===== src/rtl/rr_mux_reg_if.sv =====
// Handshake bundle for rr_mux_reg: select controls, CHANNELS input streams and one output stream.
// The slave modport is the mux; the master modport is the producers/consumer around it.
interface rr_mux_reg_if #(
   parameter int WIDTH    = 16,
   parameter int CHANNELS = 4
);
   localparam int SELW = $clog2(CHANNELS);

   logic                      mode;
   logic [SELW-1:0]           sel;
   logic [CHANNELS*WIDTH-1:0] in_data;
   logic [CHANNELS-1:0]       in_valid;
   logic [CHANNELS-1:0]       in_ready;
   logic [WIDTH-1:0]          out_data;
   logic [SELW-1:0]           out_chan;
   logic                      out_valid;
   logic                      out_ready;

   modport slave (
      input  mode, sel, in_data, in_valid, out_ready,
      output in_ready, out_data, out_chan, out_valid
   );

   modport master (
      output mode, sel, in_data, in_valid, out_ready,
      input  in_ready, out_data, out_chan, out_valid
   );
endinterface


===== src/rtl/rr_mux_reg.sv =====
// N-to-1 registered stream mux, fixed-select or round-robin; 1 cycle input-to-output latency.
// Backpressure: a stalled output register drops every in_ready; full rate when out_ready stays high.
module rr_mux_reg #(
   parameter int WIDTH    = 16,
   parameter int CHANNELS = 4
) (
   input  logic        clk,
   input  logic        rst_n,
   rr_mux_reg_if.slave bus
);
   localparam int SELW = $clog2(CHANNELS);
   localparam logic [SELW:0]   NCH  = (SELW+1)'(CHANNELS);
   localparam logic [SELW-1:0] LAST = SELW'(CHANNELS-1);

   logic [SELW-1:0]     ptr;
   logic [SELW-1:0]     gnt;
   logic                gnt_vld;
   logic                load;
   logic [SELW:0]       idx;
   logic [CHANNELS-1:0] rdy;
   logic [WIDTH-1:0]    gnt_dat;

   logic [WIDTH-1:0]    out_data_q;
   logic [SELW-1:0]     out_chan_q;
   logic                out_valid_q;

   always_comb begin
      load    = ~out_valid_q | bus.out_ready;
      gnt     = '0;
      gnt_vld = 1'b0;
      idx     = '0;
      rdy     = '0;
      gnt_dat = '0;

      if (bus.mode) begin
         // Search ptr, ptr+1, ... with wrap; the extra idx bit absorbs ptr+k overflow.
         for (int k = 0; k < CHANNELS; k++) begin
            idx = {1'b0, ptr} + k[SELW:0];
            if (idx >= NCH)
               idx = idx - NCH;
            if (!gnt_vld && bus.in_valid[idx[SELW-1:0]]) begin
               gnt_vld = 1'b1;
               gnt     = idx[SELW-1:0];
            end
         end
      end else if ({1'b0, bus.sel} < NCH && bus.in_valid[bus.sel]) begin
         gnt_vld = 1'b1;
         gnt     = bus.sel;
      end

      gnt_vld = gnt_vld & load;

      if (bus.mode) begin
         if (gnt_vld)
            rdy[gnt] = 1'b1;
      end else if ({1'b0, bus.sel} < NCH) begin
         rdy[bus.sel] = load;
      end

      for (int i = 0; i < CHANNELS; i++)
         if (gnt == SELW'(i))
            gnt_dat = bus.in_data[i*WIDTH +: WIDTH];
   end

   always_ff @(posedge clk or negedge rst_n) begin
      if (!rst_n) begin
         out_valid_q <= 1'b0;
         out_data_q  <= '0;
         out_chan_q  <= '0;
         ptr         <= '0;
      end else begin
         if (gnt_vld) begin
            out_valid_q <= 1'b1;
            out_data_q  <= gnt_dat;
            out_chan_q  <= gnt;
         end else if (bus.out_ready) begin
            out_valid_q <= 1'b0;
         end
         if (gnt_vld && bus.mode)
            ptr <= (gnt == LAST) ? '0 : gnt + 1'b1;
      end
   end

   assign bus.in_ready  = rdy;
   assign bus.out_data  = out_data_q;
   assign bus.out_chan  = out_chan_q;
   assign bus.out_valid = out_valid_q;
endmodule


===== src/flat_wrapper.sv =====
// flat-port wrapper written by rule: the top's interface ports become plain ports
module rr_mux_reg_flat 
#(
   parameter int WIDTH    = 16,
   parameter int CHANNELS = 4
)
  (clk, rst_n, bus_mode, bus_sel, bus_in_data, bus_in_valid, bus_out_ready, bus_in_ready, bus_out_data, bus_out_chan, bus_out_valid);
  rr_mux_reg_if #(.WIDTH(WIDTH), .CHANNELS(CHANNELS)) bus_i ();
  input  logic clk;
  input  logic rst_n;
  input wire logic [$bits(bus_i.mode)-1:0] bus_mode;
  input wire logic [$bits(bus_i.sel)-1:0] bus_sel;
  input wire logic [$bits(bus_i.in_data)-1:0] bus_in_data;
  input wire logic [$bits(bus_i.in_valid)-1:0] bus_in_valid;
  input wire logic [$bits(bus_i.out_ready)-1:0] bus_out_ready;
  output wire logic [$bits(bus_i.in_ready)-1:0] bus_in_ready;
  output wire logic [$bits(bus_i.out_data)-1:0] bus_out_data;
  output wire logic [$bits(bus_i.out_chan)-1:0] bus_out_chan;
  output wire logic [$bits(bus_i.out_valid)-1:0] bus_out_valid;
  assign bus_i.mode = bus_mode;
  assign bus_i.sel = bus_sel;
  assign bus_i.in_data = bus_in_data;
  assign bus_i.in_valid = bus_in_valid;
  assign bus_i.out_ready = bus_out_ready;
  assign bus_in_ready = bus_i.in_ready;
  assign bus_out_data = bus_i.out_data;
  assign bus_out_chan = bus_i.out_chan;
  assign bus_out_valid = bus_i.out_valid;
  rr_mux_reg #(.WIDTH(WIDTH), .CHANNELS(CHANNELS)) u_core (.clk(clk), .rst_n(rst_n), .bus(bus_i));
endmodule

===== config.mk =====
export PLATFORM = asap7
export DESIGN_NAME = rr_mux_reg_flat
export DESIGN_NICKNAME = d
export VERILOG_FILES = /design/src/rtl/rr_mux_reg_if.sv /design/src/rtl/rr_mux_reg.sv /design/src/flat_wrapper.sv
export SDC_FILE = /design/constraint.sdc
export NUM_CORES = 1
export LEC_CHECK = 0
export BUFFER_PORTS_ARGS = -buffer_cell BUFx2_ASAP7_75t_R
export CAP_MARGIN = 0
export CORE_MARGIN = 0.75
export CORE_UTILIZATION = 50
export CORNER = TC
export CTS_BUF_LIST = BUFx8_ASAP7_75t_R BUFx16f_ASAP7_75t_R
export CTS_CLUSTER_SIZE = 16
export DETAILED_ROUTE_END_ITERATION = 6
export MAX_ROUTING_LAYER = M5
export PLACE_DENSITY_LB_ADDON = 0.3
export SYNTH_ARGS = -nofsm -noshare
export SYNTH_HDL_FRONTEND = slang
export SYNTH_SLANG_ARGS = --single-unit

===== constraint.sdc =====
# times in ps, capacitances in fF
create_clock -name clk -period 870 [get_ports clk]
set_clock_uncertainty 20 [all_clocks]
set_input_delay 87 -clock clk [delete_from_list [all_inputs] [get_ports clk]]
set_output_delay 87 -clock clk [all_outputs]
set_load 2 [all_outputs]

== Yosys cells after proc, flatten, opt, wreduce, memory -nomap -nowiden ==
Index checks and enable logic that the tools add are counted.
Word-level totals
  bits of input ports: 74
  register bits after elaboration: 21
  logic and storage cells: 88
  output and inout port bits: 23
Cells by class
  muxes and demuxes: 46
  add/subtract/negate cells: 8
  equality and inequality tests: 3
  bitwise gates (word level): 4
  reduce and logical (&&, ||, !) cells: 11
  magnitude comparators: 12
Operators with widths (number)
  16-bit 2-to-1 mux: 4
  2-bit 2-to-1 mux: 15
  2-bit by 3-bit less-than comparator with 1-bit output, second input constant: 6
  1-bit 2-to-1 mux: 18
  1-bit binary-select mux with 2-bit select: 5
  3-bit greater-or-equal comparator, second input constant: 3
  4-bit 2-to-1 mux: 2
  2-bit by 1-bit subtractor with 2-bit output, second input constant: 4
  2-bit by 2-bit adder with 3-bit output, second input constant: 2
  1-bit logical AND: 6
  4-bit bitwise AND: 1
  1-bit demux with 2-bit select: 2
  2-bit == test, second input constant: 2
  2-bit by 1-bit greater-or-equal comparator with 1-bit output, second input constant: 2
  2-bit by 1-bit adder with 3-bit output, second input constant: 1
  2-bit by 3-bit greater-or-equal comparator with 1-bit output, second input constant: 1
  1-bit logical NOT: 3
  2-bit by 1-bit adder with 2-bit output, second input constant: 1
  2-bit by 1-bit == test with 1-bit output, second input constant: 1
  2-bit logical NOT: 1
  2-bit nonzero test: 1
  1-bit bitwise AND: 1
  1-bit NOT: 1
  1-bit OR: 1

== Logic depth before layout (Yosys ltp) ==
  depth in word-level cells: 25
  gate-level depth with buffers: 9
  gate-level depth less buffers: 6

== Worst setup path after synthesis ==
Ideal clock, no wire load.
  kind: input to output
  start point: in bus_in_valid[2]
  end point: out bus_in_ready[0]
  stages: 7
  arrival time: 291.9 ps
  path buffers: 2
  slack: 471.1 ps
  data required time: 763.0 ps
  cell sequence: BUFx6f > INVx2 > OA211x2 > OAI21x1 > BUFx2 > AND3x1 > AO33x2
Between the ends
  word-level cells in the longest chain between the ends: 22
  elaborated cells on any way between the ends: 39
RTL lines
  from (decl): RTL line flat_wrapper.sv:14  | input wire logic [$bits(bus_i.in_valid)-1:0] bus_in_valid;
  1-bit binary-select mux with 2-bit select: RTL line rr_mux_reg.sv:41  | if (!gnt_vld && bus.in_valid[idx[SELW-1:0]]) begin
  1-bit 2-to-1 mux (implied by the code): RTL line rr_mux_reg.sv:41
  1-bit 2-to-1 mux: RTL line rr_mux_reg.sv:41
  1-bit 2-to-1 mux: RTL line rr_mux_reg.sv:35  | if (bus.mode) begin
  1-bit logical NOT: RTL line rr_mux_reg.sv:41
  1-bit logical AND: RTL line rr_mux_reg.sv:41
  1-bit 2-to-1 mux: RTL line rr_mux_reg.sv:41
  1-bit 2-to-1 mux: RTL line rr_mux_reg.sv:35
  [... 6 more ...]
  2-bit 2-to-1 mux: RTL line rr_mux_reg.sv:41
  2-bit 2-to-1 mux: RTL line rr_mux_reg.sv:35
  2-bit by 3-bit less-than comparator with 1-bit output (implied by the code) or 2-bit by 1-bit greater-or-equal comparator with 1-bit output (tied branches): RTL line rr_mux_reg.sv:55  | rdy[gnt] = 1'b1;
  1-bit logical AND (implied by the code): RTL line rr_mux_reg.sv:55
  1-bit 2-to-1 mux (implied by the code): RTL line rr_mux_reg.sv:55
  1-bit demux with 2-bit select: RTL line rr_mux_reg.sv:55
  4-bit 2-to-1 mux *: RTL line rr_mux_reg.sv:54  | if (gnt_vld)
  4-bit 2-to-1 mux *: RTL line rr_mux_reg.sv:53  | if (bus.mode) begin
  to (decl): RTL line flat_wrapper.sv:16  | output wire logic [$bits(bus_i.in_ready)-1:0] bus_in_ready;
Every way passes the cells marked *; elsewhere a longest branch is shown, timed or not. The select of a mux whose other input is x is not followed.

== Worst setup path in the final report ==
  start point: reg u_core.ptr[1]
  end point: out bus_in_ready[1]
Between the ends
  word-level cells in the longest chain between the ends: 25
  elaborated cells on any way between the ends: 54
RTL lines
  from (decl): RTL line rr_mux_reg.sv:15  | logic [SELW-1:0] ptr;
  from (signal assigned): RTL line rr_mux_reg.sv:80  | ptr <= (gnt == LAST) ? '0 : gnt + 1'b1;
  2-bit by 3-bit greater-or-equal comparator with 1-bit output or 2-bit by 1-bit subtractor with 2-bit output (tied branches): RTL line rr_mux_reg.sv:39, rr_mux_reg.sv:40
  2-bit 2-to-1 mux: RTL line rr_mux_reg.sv:39  | if (idx >= NCH)
  2-bit 2-to-1 mux: RTL line rr_mux_reg.sv:35
  1-bit binary-select mux with 2-bit select: RTL line rr_mux_reg.sv:41
  1-bit 2-to-1 mux (implied by the code): RTL line rr_mux_reg.sv:41
  1-bit 2-to-1 mux: RTL line rr_mux_reg.sv:41
  1-bit 2-to-1 mux: RTL line rr_mux_reg.sv:35
  1-bit logical NOT: RTL line rr_mux_reg.sv:41
  [... 9 more ...]
  2-bit 2-to-1 mux: RTL line rr_mux_reg.sv:41
  2-bit 2-to-1 mux: RTL line rr_mux_reg.sv:35
  2-bit by 3-bit less-than comparator with 1-bit output (implied by the code) or 2-bit by 1-bit greater-or-equal comparator with 1-bit output (tied branches): RTL line rr_mux_reg.sv:55
  1-bit logical AND (implied by the code): RTL line rr_mux_reg.sv:55
  1-bit 2-to-1 mux (implied by the code): RTL line rr_mux_reg.sv:55
  1-bit demux with 2-bit select: RTL line rr_mux_reg.sv:55
  4-bit 2-to-1 mux *: RTL line rr_mux_reg.sv:54
  4-bit 2-to-1 mux *: RTL line rr_mux_reg.sv:53
Marked as above.

==> flow_summary.ini <==
[routing]
routed_via_density = 6.83
wirelength_microns = 652
firstDrtPassIters = 3
first_iter_violations = 43
drc = 0
wl_per_cell_microns = 1.75
vias = 2547
ant_nets = 0

[clock_network]
cts_resized = 0
cts.htree.levels = 1
clockBufferDepth = 2
numCtsBuffers = 3
clk_latency_ps = 45
ctsHoldBuffers = 0
cts.clk_slew.worst_paths_ps = 16
postCtsSetupBuffers = 0
clock_sinks = 21
cts_root_buf = BUFx8
cts_tree = done

[critical_path]
cp.arrival_ps = 492
cp-start-kind = register
cp-end-kind = output port
worstSetupPathType = reg2out
worst_ep_required_time_ps = 763
path_max_fanout = 35

[power_and_ir_drop]
leakage_uw = 0.0237
power_uw = 136
powerDensity_nw_per_um2 = 3860
ir_worst_vdd_mv = 0.990

[logic_synthesis]
synth_area_sq_um = 27.0
synth-compound-area-share = 0.306
synth_seq_cells = 21
synthArstFlopShare = 1.00
synth_area_leaders = DFFASRHQNx1, AO21x1, AND4x1, AND2x2, AO221x2
syn_avg_cell_area_sq_um = 0.122
yosysMostFrequentCell = AO21x1
ys_warn_count = 1
synthAdderAreaFrac = 0
synthCells = 221
synth_top_area_cell = DFFASRHQNx1
synth.distinct_cells = 30
ys_seq_area_frac = 0.295
synthSimpleGateAreaFrac = 0.278
synthXorXnorAreaFrac = 0.00595
synth_top_area_frac = 0.295
synth_ff_type = DFFASRHQNx1
synth_comb_area_leader = compound AO/OA/AOI/OAI gates
ys_top_cells_by_count = AO21x1, AND4x1, INVx1

[grt]
grt_use_total = 0.136
grt_overflow_total = 0
grt_pass1_wl_microns = 1060
grt_max_degree = 36
grt_pass1_vias = 2478

[die]
fp.coreArea_sq_um = 51.2
start_util = 0.527
die_area_sq_um = 78.2
ios = 97
die_h_microns = 8.84
fp.dieW_microns = 8.84
fp-row-count = 26

[final_layout]
drive_above_1_share = 0.455
nets = 396
diodes = 0
nFillCells = 293
fin_area_sq_um = 35.2
area_growth_pct = 30.3
fin_util = 0.687

[outcome]
status = completed

[sta]
hold_viol_final = 0
holdWs_ps = 32.5
final-setup-viol-count = 0
fmax_mhz = 1670
tightest_slew_ps = 245
rsz0062_at_grt = false
slew_viol_final = 0
fin_crit_ps = 599
fin_setup_tns_ps = 0
maxSlewHeadroom = 0.233
period_share = 0.688

[flow_run]
drv_cap = 0

[placed_design]
port_buffers = 96
hpwlAfterDp_microns = 502
gp_congestion = 0.596
placed_area_sq_um = 34.6

[worst_hold_path]
worstHoldPathType = in2async
## critical path: stages (launching register included)
cell and delay [ps]:
DFFASRHQNx1 75, INVx1 29, AO21x1 28, AO221x1 105
NAND3x2 120, AO33x2 51, BUFx2 22
## stage by stage
| stage | instances | setup WS [ps] |
|---|---|---|
| 2_1_floorplan | 241 | 471 |
| 3_3_place_gp | 369 | 304 |
| 3_5_place_dp | 369 | 298 |
| 4_1_cts | 373 | 282 |
| 5_1_grt | 373 | 256 |
| 6_report | 373 | 271 |
## registers in the layout, indices dropped and copies added (netlist names)
name                  flops
u_core.bus.out_valid      1
u_core.ptr                2
u_core.bus.out_data      16
u_core.bus.out_chan       2
## report_power, final
group / switching [uW] / internal, uW
sequential: 3.76 / 36.9
clock: 9.18 / 12.0
combinational: 34.9 / 38.8
## final timing paths
path	start	to	slack (ps)	cells past startpoint
max	u_core.ptr[1]$_DFFE_PN0P_	bus_in_ready[1]	271	6
min	rst_n	u_core.bus.out_valid$_DFFE_PN0P_	32	1
max reg2reg	u_core.ptr[1]$_DFFE_PN0P_	u_core.bus.out_data[6]$_DFFE_PN0P_	390	6
min reg2reg	u_core.bus.out_valid$_DFFE_PN0P_	u_core.bus.out_valid$_DFFE_PN0P_	43	1
max in group asynchronous	rst_n	u_core.bus.out_data[6]$_DFFE_PN0P_	775	1
min in group clk	bus_out_ready	u_core.bus.out_valid$_DFFE_PN0P_	33	2
## kinds of logic after synthesis
| group | Yosys count |
|---|---|
| AOI/OAI and AO/OA | 73 |
| xor gates and xnor gates | 1 |
| buffers and inverters | 49 |
| DFF | 21 |
| other | 1 |
| and+or+nand+nor | 76 |
## area by class of cell
cell class	count	area [sq um]	area share
Tie cell	21	0.919	0.0261
Clock inverter	1	0.0437	0.00124
Inverter	29	1.28	0.0365
Multi-Input combinational cell	150	15.9	0.453
Tap cell	52	1.52	0.0431
Sequential cell	21	7.96	0.226
Timing Repair Buffer	96	7.00	0.199
Clock buffer	3	0.525	0.0149
## layout by cell type, fill, tap and decap left out
master / Yosys / final
AO221x2: 9 / 9
NAND3x2: 1 / 1
NAND3x1: 1 / 1
AO221x1: 8 / 8
AO32x1: 1 / 1
INVx2: 1 / 1
OAI21x1: 3 / 3
OR2x2: 2 / 2
BUFx2: 14 / 96
AOI21x1: 1 / 1
OA21x2: 1 / 1
TIEHIx1: 1 / 21
NAND2x1: 5 / 5
AND4x1: 32 / 32
NOR2x2: 1 / 1
OA31x2: 1 / 1
AO22x1: 1 / 1
AOI211x1: 1 / 1
OR4x1: 3 / 3
DFFASRHQNx1: 21 / 21
AO33x2: 4 / 4
OA211x2: 3 / 3
BUFx8: 0 / 3
AO21x1: 40 / 40
AND3x1: 1 / 1
XNOR2x2: 1 / 1
AND2x2: 23 / 23
NOR2x1: 7 / 7
INVx1: 28 / 29
## layer usage
layer	vias to the layer above	GRT usage	wire, microns	part of all wire
M7	-	-	0	0
M6	0	-	0	0
M5	0	0.0464	42	0.064
M4	50	0.0181	74	0.11
M3	206	0.204	299	0.46
M2	1301	0.241	235	0.36
M1	990	-	-	-
Power figures use the tool's default switching activity.
